File: src/rtl/asteroid_renderer.sv
// Asteroid renderer: snapshots the 8 asteroid slots on frame_tick, then erases and redraws each square.
// Latency: a pass ends with done 10 + k*SIZE*SIZE cycles after the sampling edge (k = erase + draw phases).
// Backpressure: none; one pixel write per cycle, and frame_tick while busy is dropped and flagged on overrun.
module asteroid_renderer #(
  parameter int         SIZE      = 4,
  parameter logic [2:0] FG_COLOUR = 3'b111,
  parameter logic [2:0] BG_COLOUR = 3'b000,
  parameter int         SCREEN_W  = 160,
  parameter int         SCREEN_H  = 120
) (
  input  logic        game_clk,
  input  logic        reset,
  input  logic        frame_tick,
  input  logic [7:0]  moving_block,
  input  logic [63:0] x_coords,
  input  logic [55:0] y_coords,
  output logic [7:0]  vga_x,
  output logic [6:0]  vga_y,
  output logic [2:0]  vga_colour,
  output logic        plot,
  output logic        busy,
  output logic        done,
  output logic        overrun
);

  typedef enum logic [2:0] {IDLE, LATCH, SCAN, ERASE, DRAW, FIN} state_t;

  localparam logic [3:0] LAST  = 4'(SIZE - 1);
  localparam logic [8:0] SCR_W = 9'(SCREEN_W);
  localparam logic [7:0] SCR_H = 8'(SCREEN_H);

  state_t          state, next_state;
  logic [2:0]      slot;
  logic [3:0]      dx, dy;
  logic [7:0]      cur_moving;
  logic [7:0][7:0] cur_x;
  logic [7:0][6:0] cur_y;
  logic [7:0][7:0] prev_x;
  logic [7:0][6:0] prev_y;
  logic [7:0]      prev_drawn;

  logic       advance, pix_on, last_pix, on_screen;
  logic [2:0] pix_colour;
  logic [7:0] ox;
  logic [6:0] oy;
  logic [8:0] px;
  logic [7:0] py;

  assign busy     = (state != IDLE);
  assign last_pix = (dx == LAST) && (dy == LAST);

  // Next-state logic and the pixel being addressed this cycle.
  always_comb begin
    next_state = state;
    advance    = 1'b0;
    pix_on     = 1'b0;
    pix_colour = FG_COLOUR;
    ox         = cur_x[slot];
    oy         = cur_y[slot];
    case (state)
      IDLE:  if (frame_tick) next_state = LATCH;
      LATCH: next_state = SCAN;
      SCAN: begin
        if (prev_drawn[slot])      next_state = ERASE;
        else if (cur_moving[slot]) next_state = DRAW;
        else                       advance    = 1'b1;
      end
      ERASE: begin
        pix_on     = 1'b1;
        pix_colour = BG_COLOUR;
        ox         = prev_x[slot];
        oy         = prev_y[slot];
        if (last_pix) begin
          if (cur_moving[slot]) next_state = DRAW;
          else                  advance    = 1'b1;
        end
      end
      DRAW: begin
        pix_on = 1'b1;
        if (last_pix) advance = 1'b1;
      end
      FIN:     next_state = IDLE;
      default: next_state = IDLE;
    endcase
    if (advance) next_state = (slot == 3'd7) ? FIN : SCAN;
    px        = {1'b0, ox} + {5'b0, dx};
    py        = {1'b0, oy} + {4'b0, dy};
    on_screen = (px < SCR_W) && (py < SCR_H);
  end

  // State, shadow/previous-pass registers, pixel counters and registered outputs.
  always_ff @(posedge game_clk) begin
    if (reset) begin
      state      <= IDLE;
      slot       <= 3'd0;
      dx         <= 4'd0;
      dy         <= 4'd0;
      cur_moving <= '0;
      cur_x      <= '0;
      cur_y      <= '0;
      prev_x     <= '0;
      prev_y     <= '0;
      prev_drawn <= '0;
      vga_x      <= '0;
      vga_y      <= '0;
      vga_colour <= '0;
      plot       <= 1'b0;
      done       <= 1'b0;
      overrun    <= 1'b0;
    end else begin
      state   <= next_state;
      done    <= (state == FIN);
      overrun <= frame_tick && (state != IDLE);
      plot    <= pix_on && on_screen;
      if (pix_on && on_screen) begin
        vga_x      <= px[7:0];
        vga_y      <= py[6:0];
        vga_colour <= pix_colour;
      end
      if (state == LATCH) begin
        cur_moving <= moving_block;
        cur_x      <= x_coords;
        cur_y      <= y_coords;
        slot       <= 3'd0;
      end
      // Square pixels walk row-major; counters return to 0 after each square.
      if (pix_on) begin
        if (last_pix) begin
          dx <= 4'd0;
          dy <= 4'd0;
        end else if (dx == LAST) begin
          dx <= 4'd0;
          dy <= dy + 4'd1;
        end else begin
          dx <= dx + 4'd1;
        end
      end
      if (advance) begin
        prev_x[slot]     <= cur_x[slot];
        prev_y[slot]     <= cur_y[slot];
        prev_drawn[slot] <= cur_moving[slot];
        if (slot != 3'd7) slot <= slot + 3'd1;
      end
    end
  end

endmodule

File: config.mk
export PLATFORM = ihp-sg13g2
export DESIGN_NAME = asteroid_renderer
export DESIGN_NICKNAME = d
export VERILOG_FILES = /design/src/rtl/asteroid_renderer.sv
export SDC_FILE = /design/constraint.sdc
export NUM_CORES = 1
export LEC_CHECK = 0
export BUFFER_PORTS_ARGS = -buffer_cell sg13g2_buf_1
export CORE_ASPECT_RATIO = 1.2
export CORE_MARGIN = 20
export CORE_UTILIZATION = 55
export DETAILED_ROUTE_END_ITERATION = 7
export PLACE_DENSITY = 0.88
export REMOVE_ABC_BUFFERS = 1
export SKIP_LAST_GASP = 1
export SLEW_MARGIN = 5
export SYNTH_ARGS = -nofsm -noshare
export SYNTH_HDL_FRONTEND = slang
export SYNTH_SLANG_ARGS = --single-unit
File: constraint.sdc
create_clock -name game_clk -period 4 [get_ports game_clk]
set_input_delay 0.2 -clock game_clk [delete_from_list [all_inputs] [get_ports game_clk]]
set_output_delay 0.2 -clock game_clk [all_outputs]
set_load 0.02 [all_outputs]
==> impl_metrics.json, run 1 <==
{
  "endpoint_kind": "register",
  "ys_seq_area_share_pct": 50.9,
  "clkTransAtPathRegs_ps": 30,
  "wl_metal4_mm": 4.11,
  "avgSynthCellArea_um2": 16.4,
  "status": "finished clean",
  "combPwrFrac_pct": 20.6,
  "whs_path_depth": 3,
  "power_density_nw_per_um2": 274,
  "dieArea_um2": 70200,
  "hpwl_mm": 46.2,
  "crit_path_max_incr_delay_ps": 390,
  "critPathTopFamily": "buffers and inverters",
  "rrSetupSlack_ps": 890,
  "cts_tree": "built",
  "p_seq_share_pct": 51.6,
  "syn_to_final_growth_pct": 18.3,
  "synthTopCellsByArea": "dfrbpq_1 51%, nand2_1 8.0%, nor2_1 7.7%",
  "peakVddDrop_mv": 11.1,
  "drt_iter0_markers": 1013,
  "critPathRequiredTime_ps": 4170,
  "place_ws_ps": 983,
  "initial_core_util_pct": 56.1,
  "path_common_cell": "buf_1",
  "ant_nets": 0,
  "setup_viol": 0,
  "slew_headroom_pct": 77.6,
  "ys_warn_count": 1,
  "vias": 13600,
  "cts_buffer_depth": 3,
  "fillCellCount": 2317,
  "rows": 64,
  "internal_power_mw": 6.90,
  "dr.pass1.iters": 5,
  "place_congestion": 0.520,
  "fin_skew_ps": 6.37,
  "wire_per_inst_um": 27.3,
  "grt_start_max_net_pins": 9,
  "ys_ff_latch": 289,
  "synth_most_common_cell": "nand2_1",
  "crit_buf_inv": 4,
  "period_needed_ps": 3110,
  "postCtsHoldBufs": 0,
  "synth_area_um2": 27800,
  "antenna_found_initial": 0,
  "r2r_end": "vga_y[4]",
  "drive_gt1_share_pct": 2.72,
  "portBuffers": 152,
  "htree_num_levels": 3,
  "ctsRootBufferMaster": "buf_8",
  "finalHoldViolations": 0,
  "rsz0062_at_grt": "no",
  "worst_skew_pair.late_latency_ps": 300,
  "clock.fmax_mhz": 321,
  "hold_class": "input port to register",
  "switching_power_mw": 2.12,
  "grt_pass1_vias": 13500,
  "power_mw": 9.02,
  "startpoint_type": "register",
  "diodes": 0,
  "cp_cell_sequence": "buf_1, buf_1, mux4_1, nand2_1, nand3_1, a21o_1, nand3_1, nand4_1, a221oi_1, and4_1, buf_1, buf_1, nand3_1, a21oi_1",
  "fin_hold_ws_ps": 60.9,
  "clockPowerShare_pct": 27.8,
  "leakagePower_nw": 1230,
  "gr-total-overflow": 0,
  "cap_violations": 0,
  "cts_sinks": 289,
  "core_um2": 49600,
  "fin_ws_ps": 887,
  "post_synth_num_cell_types": 38,
  "finalNetCount": 2335,
  "hold_start": "x_coords[2]",
  "dieWidth_um": 245,
  "drv_fanout": 0,
  "track_usage_pct": 11.2,
  "drc_errors": 0,
  "yosys.area.top_type": "dfrbpq_1",
  "cp_max_fo": 8,
  "die_height_um": 286,
  "r2r_cells": 14,
  "synth_common_cells": "307 x nand2_1, 295 x nor2_1, 289 x dfrbpq_1",
  "synthCells": 1691,
  "netlist.area_leader.share_pct": 50.9,
  "viasPerCell": 6.16,
  "cts_buffers": 46,
  "dr_wl_metal3_mm": 24.6,
  "critPathKind": "register to register",
  "rr_startpoint": "slot[0]",
  "cts_setup_buffers": 0,
  "max_slew.worst_pin.slew_ps": 562,
  "grt_pass1_wl_mm": 93.7,
  "drt-metal2-wl_mm": 31.4,
  "wl_mm": 60.2,
  "postCtsResizedCells": 0,
  "post-route-period-util_pct": 77.8,
  "worst_path_max_delay_cell": "buf_1",
  "tap_cells": 0,
  "synth_ff_type": "dfrbpq_1",
  "critical_path_arrival_ps": 3290,
  "netSwitchingFraction_pct": 23.5,
  "slew_viol_final": 0,
  "top_level_ports": 153,
  "worstHoldEndpoint": "cur_x[2]"
}
## per-stage QoR
| step | setup TNS, ps | area, um2 | std cells | util [%] |
|---|---|---|---|---|
| after floorplan | -2730 | 28400 | 1819 | - |
| after global placement | 0 | 30800 | 2156 | 62.2 |
| after detailed placement | 0 | 30800 | 2156 | 62.2 |
| after CTS | 0 | 32900 | 2207 | 66.3 |
| after global routing | 0 | 32900 | 2207 | 66.3 |
| final | 0 | 32900 | 2207 | 66.3 |
## flip-flops by register name, indices dropped and copies added, names as in the netlist, 3 cells and up
signal      flops
cur_moving      8
cur_x          64
cur_y          56
dx              4
dy              4
prev_drawn      8
prev_x         64
prev_y         56
slot            3
state           3
vga_x           8
vga_y           7
## routing by layer
metal   vias to the layer above  share of wire [%]  GRT usage, %
Metal1                     6721                  -             -
Metal2                     6249                 52          30.0
Metal3                      610                 41          16.2
Metal4                       12                6.8         0.554
Metal5                        -               0.15        0.0146
## placed cells by master (no fill, tap or decap), types with 16 or more instances in the layout
cell / synthesis / final
buf_1: 101 / 335
nand2_1: 307 / 307
nor2_1: 295 / 295
dfrbpq_1: 289 / 289
tiehi: 1 / 289
a21oi_1: 162 / 162
nor3_1: 143 / 143
mux2_1: 55 / 55
buf_16: 2 / 41
mux4_1: 36 / 36
o21ai_1: 33 / 33
a221oi_1: 27 / 27
inv_1: 21 / 22
a22oi_1: 21 / 21
and2_1: 20 / 20
nand3_1: 19 / 19
xnor2_1: 18 / 18
nand2b_1: 16 / 16
## logic make-up (layout without fill, tap and decap cells)
kind of cell,count (synthesis),after routing,share of synthesized area (%)
other,1,289,0.0261
buffers and inverters,183,411,5.98
DFF,289,289,50.9
muxes,91,91,8.52
AOI/OAI and AO/OA,253,253,9.05
xor gates and xnor gates,21,21,1.10
and+or+nand+nor,853,853,24.4
## worst max-delay path by stage
| stage | startpoint | to | depth (start not counted) |
|---|---|---|---|
| 2_1_floorplan | slot[0] | vga_x[6] | 10 |
| 3_3_place_gp | slot[0] | vga_y[4] | 14 |
| 3_5_place_dp | slot[0] | vga_y[4] | 14 |
| 4_1_cts | slot[0] | vga_y[4] | 14 |
| 5_1_grt | slot[0] | vga_y[4] | 14 |
| 6_report | slot[0] | vga_y[4] | 14 |
## tightest hold or removal path, delay by kind of cell
kind / cells / cell delay, ps
simple gates: 1 / 30
buf+inv: 1 / 50
compound gates: 1 / 50
## power groups by stage
stage | combinational [mW] | clock [mW] | sequential (mW)
floorplan | 1.34 | 0 | 4.70
global placement | 1.76 | 0 | 4.67
detailed placement | 1.82 | 0 | 4.69
CTS | 1.84 | 2.51 | 4.65
global route | 2.05 | 2.61 | 4.68
finish | 1.86 | 2.51 | 4.65
## cell type report
class / instances / area, um2 / area share (%)
Sequential cell: 289 / 14200 / 43.0
Timing Repair Buffer: 337 / 2450 / 7.45
Tie cell: 289 / 2100 / 6.38
Inverter: 23 / 132 / 0.403
Multi-Input combinational cell: 1218 / 12000 / 36.4
Clock buffer: 50 / 2070 / 6.30
Clock inverter: 1 / 5.44 / 0.0165
Note: power is estimated with default switching activity, not from simulation.
==> run 2, diff against run 1 <==
ABC_AREA = 1   (was unset)
CORE_UTILIZATION = 53   (was 55)
PLACE_DENSITY = 0.89   (was 0.88)
clock period = 2.57 ns   (was 4 ns; I/O delays follow)
==> run 2 against run 1 <==
Routed wire length rose by 13%. Via count rose by 11%. Combinational power rose by 77%. Non-clock buffer count rose by 122. Global-route usage rose by 1.1 points. Die area barely moved. Largest cell class unchanged. Largest power group unchanged.
==> impl_metrics.json, run 2 <==
{
  "leakagePower_nw": 1240,
  "rrSetupSlack_ps": 130,
  "rr_startpoint": "slot[1]",
  "htree_num_levels": 3,
  "avgSynthCellArea_um2": 15.5,
  "hold_class": "input port to register",
  "endpoint_kind": "register",
  "dr.pass1.iters": 5,
  "drv_fanout": 0,
  "slew_headroom_pct": 72.7,
  "post-route-period-util_pct": 94.9,
  "synth_area_um2": 26800,
  "yosys.area.top_type": "dfrbpq_1",
  "top_level_ports": 153,
  "startpoint_type": "register",
  "ys_warn_count": 1,
  "cts_sinks": 289,
  "layout_commonest_cell": "buf_1",
  "post_synth_num_cell_types": 37,
  "vias": 15000,
  "antenna_found_initial": 0,
  "final_cell_mix": "316 x buf_1, 313 x o21ai_1, 307 x a21oi_1",
  "rows": 64,
  "initial_core_util_pct": 54.1,
  "dp.cells": 2239,
  "setup_viol": 0,
  "finalNonFillerCells": 2392,
  "viasPerCell": 6.29,
  "cp_max_fo": 8,
  "fin_skew_ps": 11.4,
  "slew_viol_final": 0,
  "cp_cell_sequence": "inv_2, nand2_1, buf_1, buf_2, a21oi_1, o21ai_1, nand4_1, nor4_2, nand2_1, nand2_2, inv_4, nor3_1, buf_8, buf_1, o21ai_1, a21oi_1",
  "crit_path_max_incr_delay_ps": 240,
  "clock.fmax_mhz": 410,
  "place_ws_ps": 116,
  "worstHoldEndpoint": "cur_y[30]",
  "place_congestion": 0.539,
  "peakVddDrop_mv": 6.00,
  "synth_ff_type": "dfrbpq_1",
  "grt_start_max_net_pins": 9,
  "tap_cells": 0,
  "period_needed_ps": 2440,
  "ant_nets": 0,
  "ys_seq_area_share_pct": 52.8,
  "power_density_nw_per_um2": 441,
  "largestRegisters": "cur_x x64, prev_x x64",
  "clkTransAtPathRegs_ps": 30,
  "portBuffers": 152,
  "synth-simple-area-share_pct": 12.4,
  "dieWidth_um": 245,
  "cp_num_cells": 16,
  "timing.setup.tns_ps": 0,
  "wire_per_inst_um": 28.4,
  "synthCells": 1725,
  "whs_path_depth": 3,
  "die_height_um": 286,
  "cts_buffer_depth": 3,
  "synth_compound_area_share_pct": 23.3,
  "synthTopCellsByArea": "dfrbpq_1 53%, o21ai_1 11%, a21oi_1 10%",
  "synth_most_common_cell": "o21ai_1",
  "cap_violations": 0,
  "finish.utilization_pct": 68.6,
  "core_um2": 49600,
  "worst_skew_pair.late_latency_ps": 310,
  "track_usage_pct": 12.4,
  "r2r_cells": 16,
  "grt_pass1_wl_mm": 101,
  "critical_path_arrival_ps": 2600,
  "drt_iter0_markers": 1614,
  "finalHoldViolations": 0,
  "ys_ff_latch": 289,
  "fin_ws_ps": 132,
  "r2r_end": "prev_x[43]",
  "critPathTopFamily": "simple AND/OR/NAND/NOR gates",
  "drive_gt1_share_pct": 8.03,
  "worst_path_max_delay_cell": "dfrbpq_2",
  "synthMuxAreaShare_pct": 0.338,
  "ctsRootBufferMaster": "buf_8",
  "crit_buf_inv": 6,
  "finalNetCount": 2520,
  "hold_start": "y_coords[30]",
  "cts_tree": "built",
  "diodes": 0,
  "fillCellCount": 2158,
  "critPathKind": "register to register",
  "critPathRequiredTime_ps": 2730,
  "grt_pass1_vias": 14300,
  "cts_buffers": 46,
  "hpwl_mm": 46.7,
  "gr-total-overflow": 0,
  "syn_to_final_growth_pct": 26.8,
  "netlist.area_leader.share_pct": 52.8,
  "dieArea_um2": 70300,
  "drc_errors": 0,
  "synth_common_cells": "313 x o21ai_1, 307 x a21oi_1, 289 x dfrbpq_1",
  "wl_mm": 67.9,
  "max_slew.worst_pin.slew_ps": 684,
  "synth_comb_area_leader": "compound AO/OA/AOI/OAI gates",
  "fin_hold_ws_ps": 31.0,
  "synth-xor-area-share_pct": 0.595,
  "status": "finished clean"
}
[run 2: repair_timing]
item	4_1_cts	5_1_grt
hold endpoints to repair	81	7
resized for setup	0	19
setup endpoints to repair	0	90
hold buffers	81	7
setup buffers	0	14
[run 2: metal layers]
layer | share of wire [%] | routed length (um) | track usage [%]
Metal2 | 50 | 33700 | 33.6
Metal4 | 13 | 8560 | 1.95
Metal5 | 0.33 | 223 | 0.0537
Metal3 | 38 | 25500 | 16.3
[run 2: area by class of cell]
class	count	area (um2)	share of cell area, %
clock inverter	1	5.44	0.0160
tie	289	2100	6.17
inverter	227	1300	3.83
sequential	289	14200	41.6
timing repair buffer	459	4540	13.3
multi-input combinational	1077	9830	28.9
clock buffer	50	2070	6.09
[run 2: cells by family after synthesis]
group	Yosys count
compound gates	673
xor+xnor	11
mux	5
flops	289
other cells	1
buf+inv	358
simple gates	388
[run 2: worst max-delay path by stage]
| stage | start | end | slack (ps) |
|---|---|---|---|
| 6_report | slot[1] | prev_x[43] | 130 |
| 5_1_grt | slot[0] | vga_y[1] | -20 |
| 3_3_place_gp | slot[0] | vga_y[2] | 230 |
| 2_1_floorplan | state[0] | cur_moving[0] | -6710 |
| 3_5_place_dp | slot[0] | vga_y[1] | 120 |
| 4_1_cts | slot[0] | vga_y[1] | 90 |
[run 2: worst reg2reg max path, delay by kind of cell (launching register included)]
family | cells | stage delay [ps]
AND/OR/NAND/NOR | 6 | 910
buffers and inverters | 6 | 820
AO/OA/AOI/OAI | 4 | 320
flip-flops | 1 | 240
[run 2: stage by stage]
stage          area (um2)  power (mW)
3_3_place_gp        30300        10.6
3_5_place_dp        30300        10.8
2_1_floorplan       27400        9.24
4_1_cts             33700        14.8
5_1_grt             34000        15.5
6_report            34000        15.0
[run 2: where the power goes]
part           switching [mW]  internal, mW  total (mW)
clock network            1.38          2.57        3.95
logic                    2.21          1.08        3.29
registers               0.338          7.42        7.76
total                    3.93          11.1        15.0
==> run 3, diff against run 2 <==
ABC_AREA = unset   (was 1)
CORE_ASPECT_RATIO = 0.8   (was 1.2)
CORE_UTILIZATION = 54   (was 53)
PLACE_DENSITY = 0.9   (was 0.89)
RECOVER_POWER = 25   (was unset)
==> run 3 against run 2 <==
Routed wire length shrank 4.2%. Clock skew shrank 2.9 ps. Worst setup slack lost 36 ps. Combinational power shrank 3%. Clock power shrank 1%. Core utilization grew 2.6 points. Design area grew 4.2%. Maximum frequency shrank 1.5%. First-iteration DRC count shrank 34%. Flip-flop and latch count is the same. Via count shrank 5.2%. Highest routed layer unchanged.
==> impl_metrics.json, run 3 (synthesized netlist as in run 1, its figures left out) <==
{
  "status": "finished clean",
  "endpoint_kind": "register",
  "hold_class": "input port to register",
  "cts_sinks": 289,
  "drive_gt1_share_pct": 4.72,
  "diodes": 0,
  "htree_num_levels": 3,
  "antenna_found_initial": 0,
  "dr.pass1.iters": 5,
  "cp_cell_sequence": "buf_8, buf_8, and2_1, a21o_1, a221oi_1, a22oi_1, a221oi_1, buf_2, o21ai_1, nand4_1, and4_1, buf_2, buf_4, nand2_1, a21oi_1",
  "largestRegisters": "cur_x x64, prev_x x64",
  "fillCellCount": 2170,
  "critPathRequiredTime_ps": 2750,
  "cts_tree": "built",
  "switching_power_mw": 3.41,
  "clockPowerShare_pct": 27.2,
  "cap_violations": 0,
  "setup_viol": 0,
  "ant_nets": 0,
  "cp_max_fo": 8,
  "ctsRootBufferMaster": "buf_8",
  "worstHoldEndpoint": "cur_y[9]",
  "power_mw": 14.3,
  "worst_skew_pair.late_latency_ps": 310,
  "slew_headroom_pct": 76.7,
  "grt_start_max_net_pins": 9,
  "cts_buffer_depth": 3,
  "fin_ws_ps": 95.9,
  "portBuffers": 152,
  "startpoint_type": "register",
  "viasPerCell": 6.01,
  "hold_start": "y_coords[9]",
  "wire_per_inst_um": 27.4,
  "worst_path_max_delay_cell": "dfrbpq_2",
  "place_congestion": 0.543,
  "slew_viol_final": 0,
  "peakVddDrop_mv": 8.92,
  "gr-total-overflow": 0,
  "crit_path_max_incr_delay_ps": 260,
  "clock.fmax_mhz": 404,
  "tap_cells": 0,
  "crit_buf_inv": 5,
  "syn_to_final_growth_pct": 27.5,
  "r2r_end": "vga_colour[1]",
  "vias": 14300,
  "hpwl_mm": 49.0,
  "critPathTopFamily": "compound AO/OA/AOI/OAI gates",
  "critPathKind": "register to register",
  "top_level_ports": 153,
  "max_slew.worst_pin.slew_ps": 583,
  "post-route-period-util_pct": 96.3,
  "area.sequential_um2": 14200,
  "drt_iter0_markers": 1061,
  "drv_fanout": 0,
  "final_cell_mix": "333 x buf_1, 307 x nand2_1, 295 x nor2_1",
  "drc_errors": 0,
  "period_needed_ps": 2470,
  "p_seq_share_pct": 50.5,
  "fin_skew_ps": 8.54,
  "netSwitchingFraction_pct": 23.8,
  "leakagePower_nw": 1140,
  "whs_path_depth": 3,
  "postPlaceCellArea_um2": 31200,
  "dieArea_um2": 71400,
  "critical_path_arrival_ps": 2650,
  "initial_core_util_pct": 55.8,
  "cts_buffers": 46,
  "layout_commonest_cell": "buf_1",
  "track_usage_pct": 11.7,
  "finalHoldViolations": 0,
  "rows": 52,
  "fin_hold_ws_ps": 15.1,
  "timing.setup.tns_ps": 0,
  "die_height_um": 243,
  "finalNetCount": 2501,
  "wl_mm": 65.1,
  "grt_pass1_vias": 14200,
  "combPwrFrac_pct": 22.3,
  "internal_power_mw": 10.9,
  "r2r_cells": 15,
  "clkTransAtPathRegs_ps": 30,
  "rr_startpoint": "slot[2]",
  "grt_pass1_wl_mm": 99.3,
  "power_density_nw_per_um2": 405,
  "multiInputGateArea_um2": 12000,
  "place_ws_ps": 29.4,
  "dieWidth_um": 294,
  "rrSetupSlack_ps": 100,
  "core_um2": 49800,
  "final_area_um2": 35400
}
==> run 3: cell count changes in the layout (fill, tap and decap cells not counted), moves of 129 or more <==
| cell | delta |
|---|---|
| nand2_1 | +149 |
| a21oi_1 | -145 |
| o21ai_1 | -280 |
| nor3_1 | +129 |
| nor2_1 | +242 |
| inv_1 | -188 |
==> run 3: repair_timing <==
item / in CTS / in global routing
pin swaps: 0 / 9
setup endpoints to repair: 3 / 16
hold buffers: 119 / 2
setup buffers: 0 / 11
endpoints found under the hold margin: 119 / 2
resized for setup: 1 / 16
==> run 3: cell type report <==
cell class,count,share of cell area [%]
Sequential cell,289,39.9
Multi-Input combinational cell,1218,33.8
Inverter,23,0.379
Clock inverter,1,0.0154
Clock buffer,50,5.85
Timing Repair Buffer,503,14.1
Tie cell,289,5.92
==> run 3: metal layers <==
layer | share of wire, % | routed length [um] | vias to the layer above | track usage, %
Metal1 | - | - | 7054 | -
Metal2 | 51 | 32900 | 6553 | 29.1
Metal3 | 43 | 28000 | 635 | 18.2
Metal4 | 5.9 | 3820 | 24 | 0.528
Metal5 | 0.53 | 348 | - | 0.0919
==> run 3: worst max path at each step <==
stage	slack (ps)	from	cells after the start	to
after floorplan	-1640	slot[0]	10	vga_x[6]
after global placement	130	slot[0]	15	vga_colour[1]
after detailed placement	30	slot[0]	15	vga_y[0]
after CTS	20	slot[2]	13	vga_y[1]
after global routing	-40	slot[0]	17	vga_y[1]
final	100	slot[2]	15	vga_colour[1]
==> run 3: worst reg2reg max path: stages, from the launching register on <==
cell and delay, ps:
dfrbpq_2 260, buf_8 130, buf_8 90, and2_1 170, a21o_1 160, a221oi_1 220
a22oi_1 210, a221oi_1 200, buf_2 130, o21ai_1 90, nand4_1 80, and4_1 200
buf_2 120, buf_4 120, nand2_1 70, a21oi_1 90
==> run 3: power groups by stage <==
stage	clock network, mW	registers [mW]	logic [mW]
floorplan	0	7.32	2.09
global placement	0	7.26	2.86
detailed placement	0	7.29	2.95
CTS	3.91	7.24	3.10
global route	4.07	7.29	3.49
finish	3.90	7.25	3.20
==> run 3: stage by stage <==
stage          cells  utilization (%)
3_5_place_dp    2190             62.7
2_1_floorplan   1819                -
6_report        2373             71.2
3_3_place_gp    2190             62.7
5_1_grt         2373             71.2
4_1_cts         2360             70.8
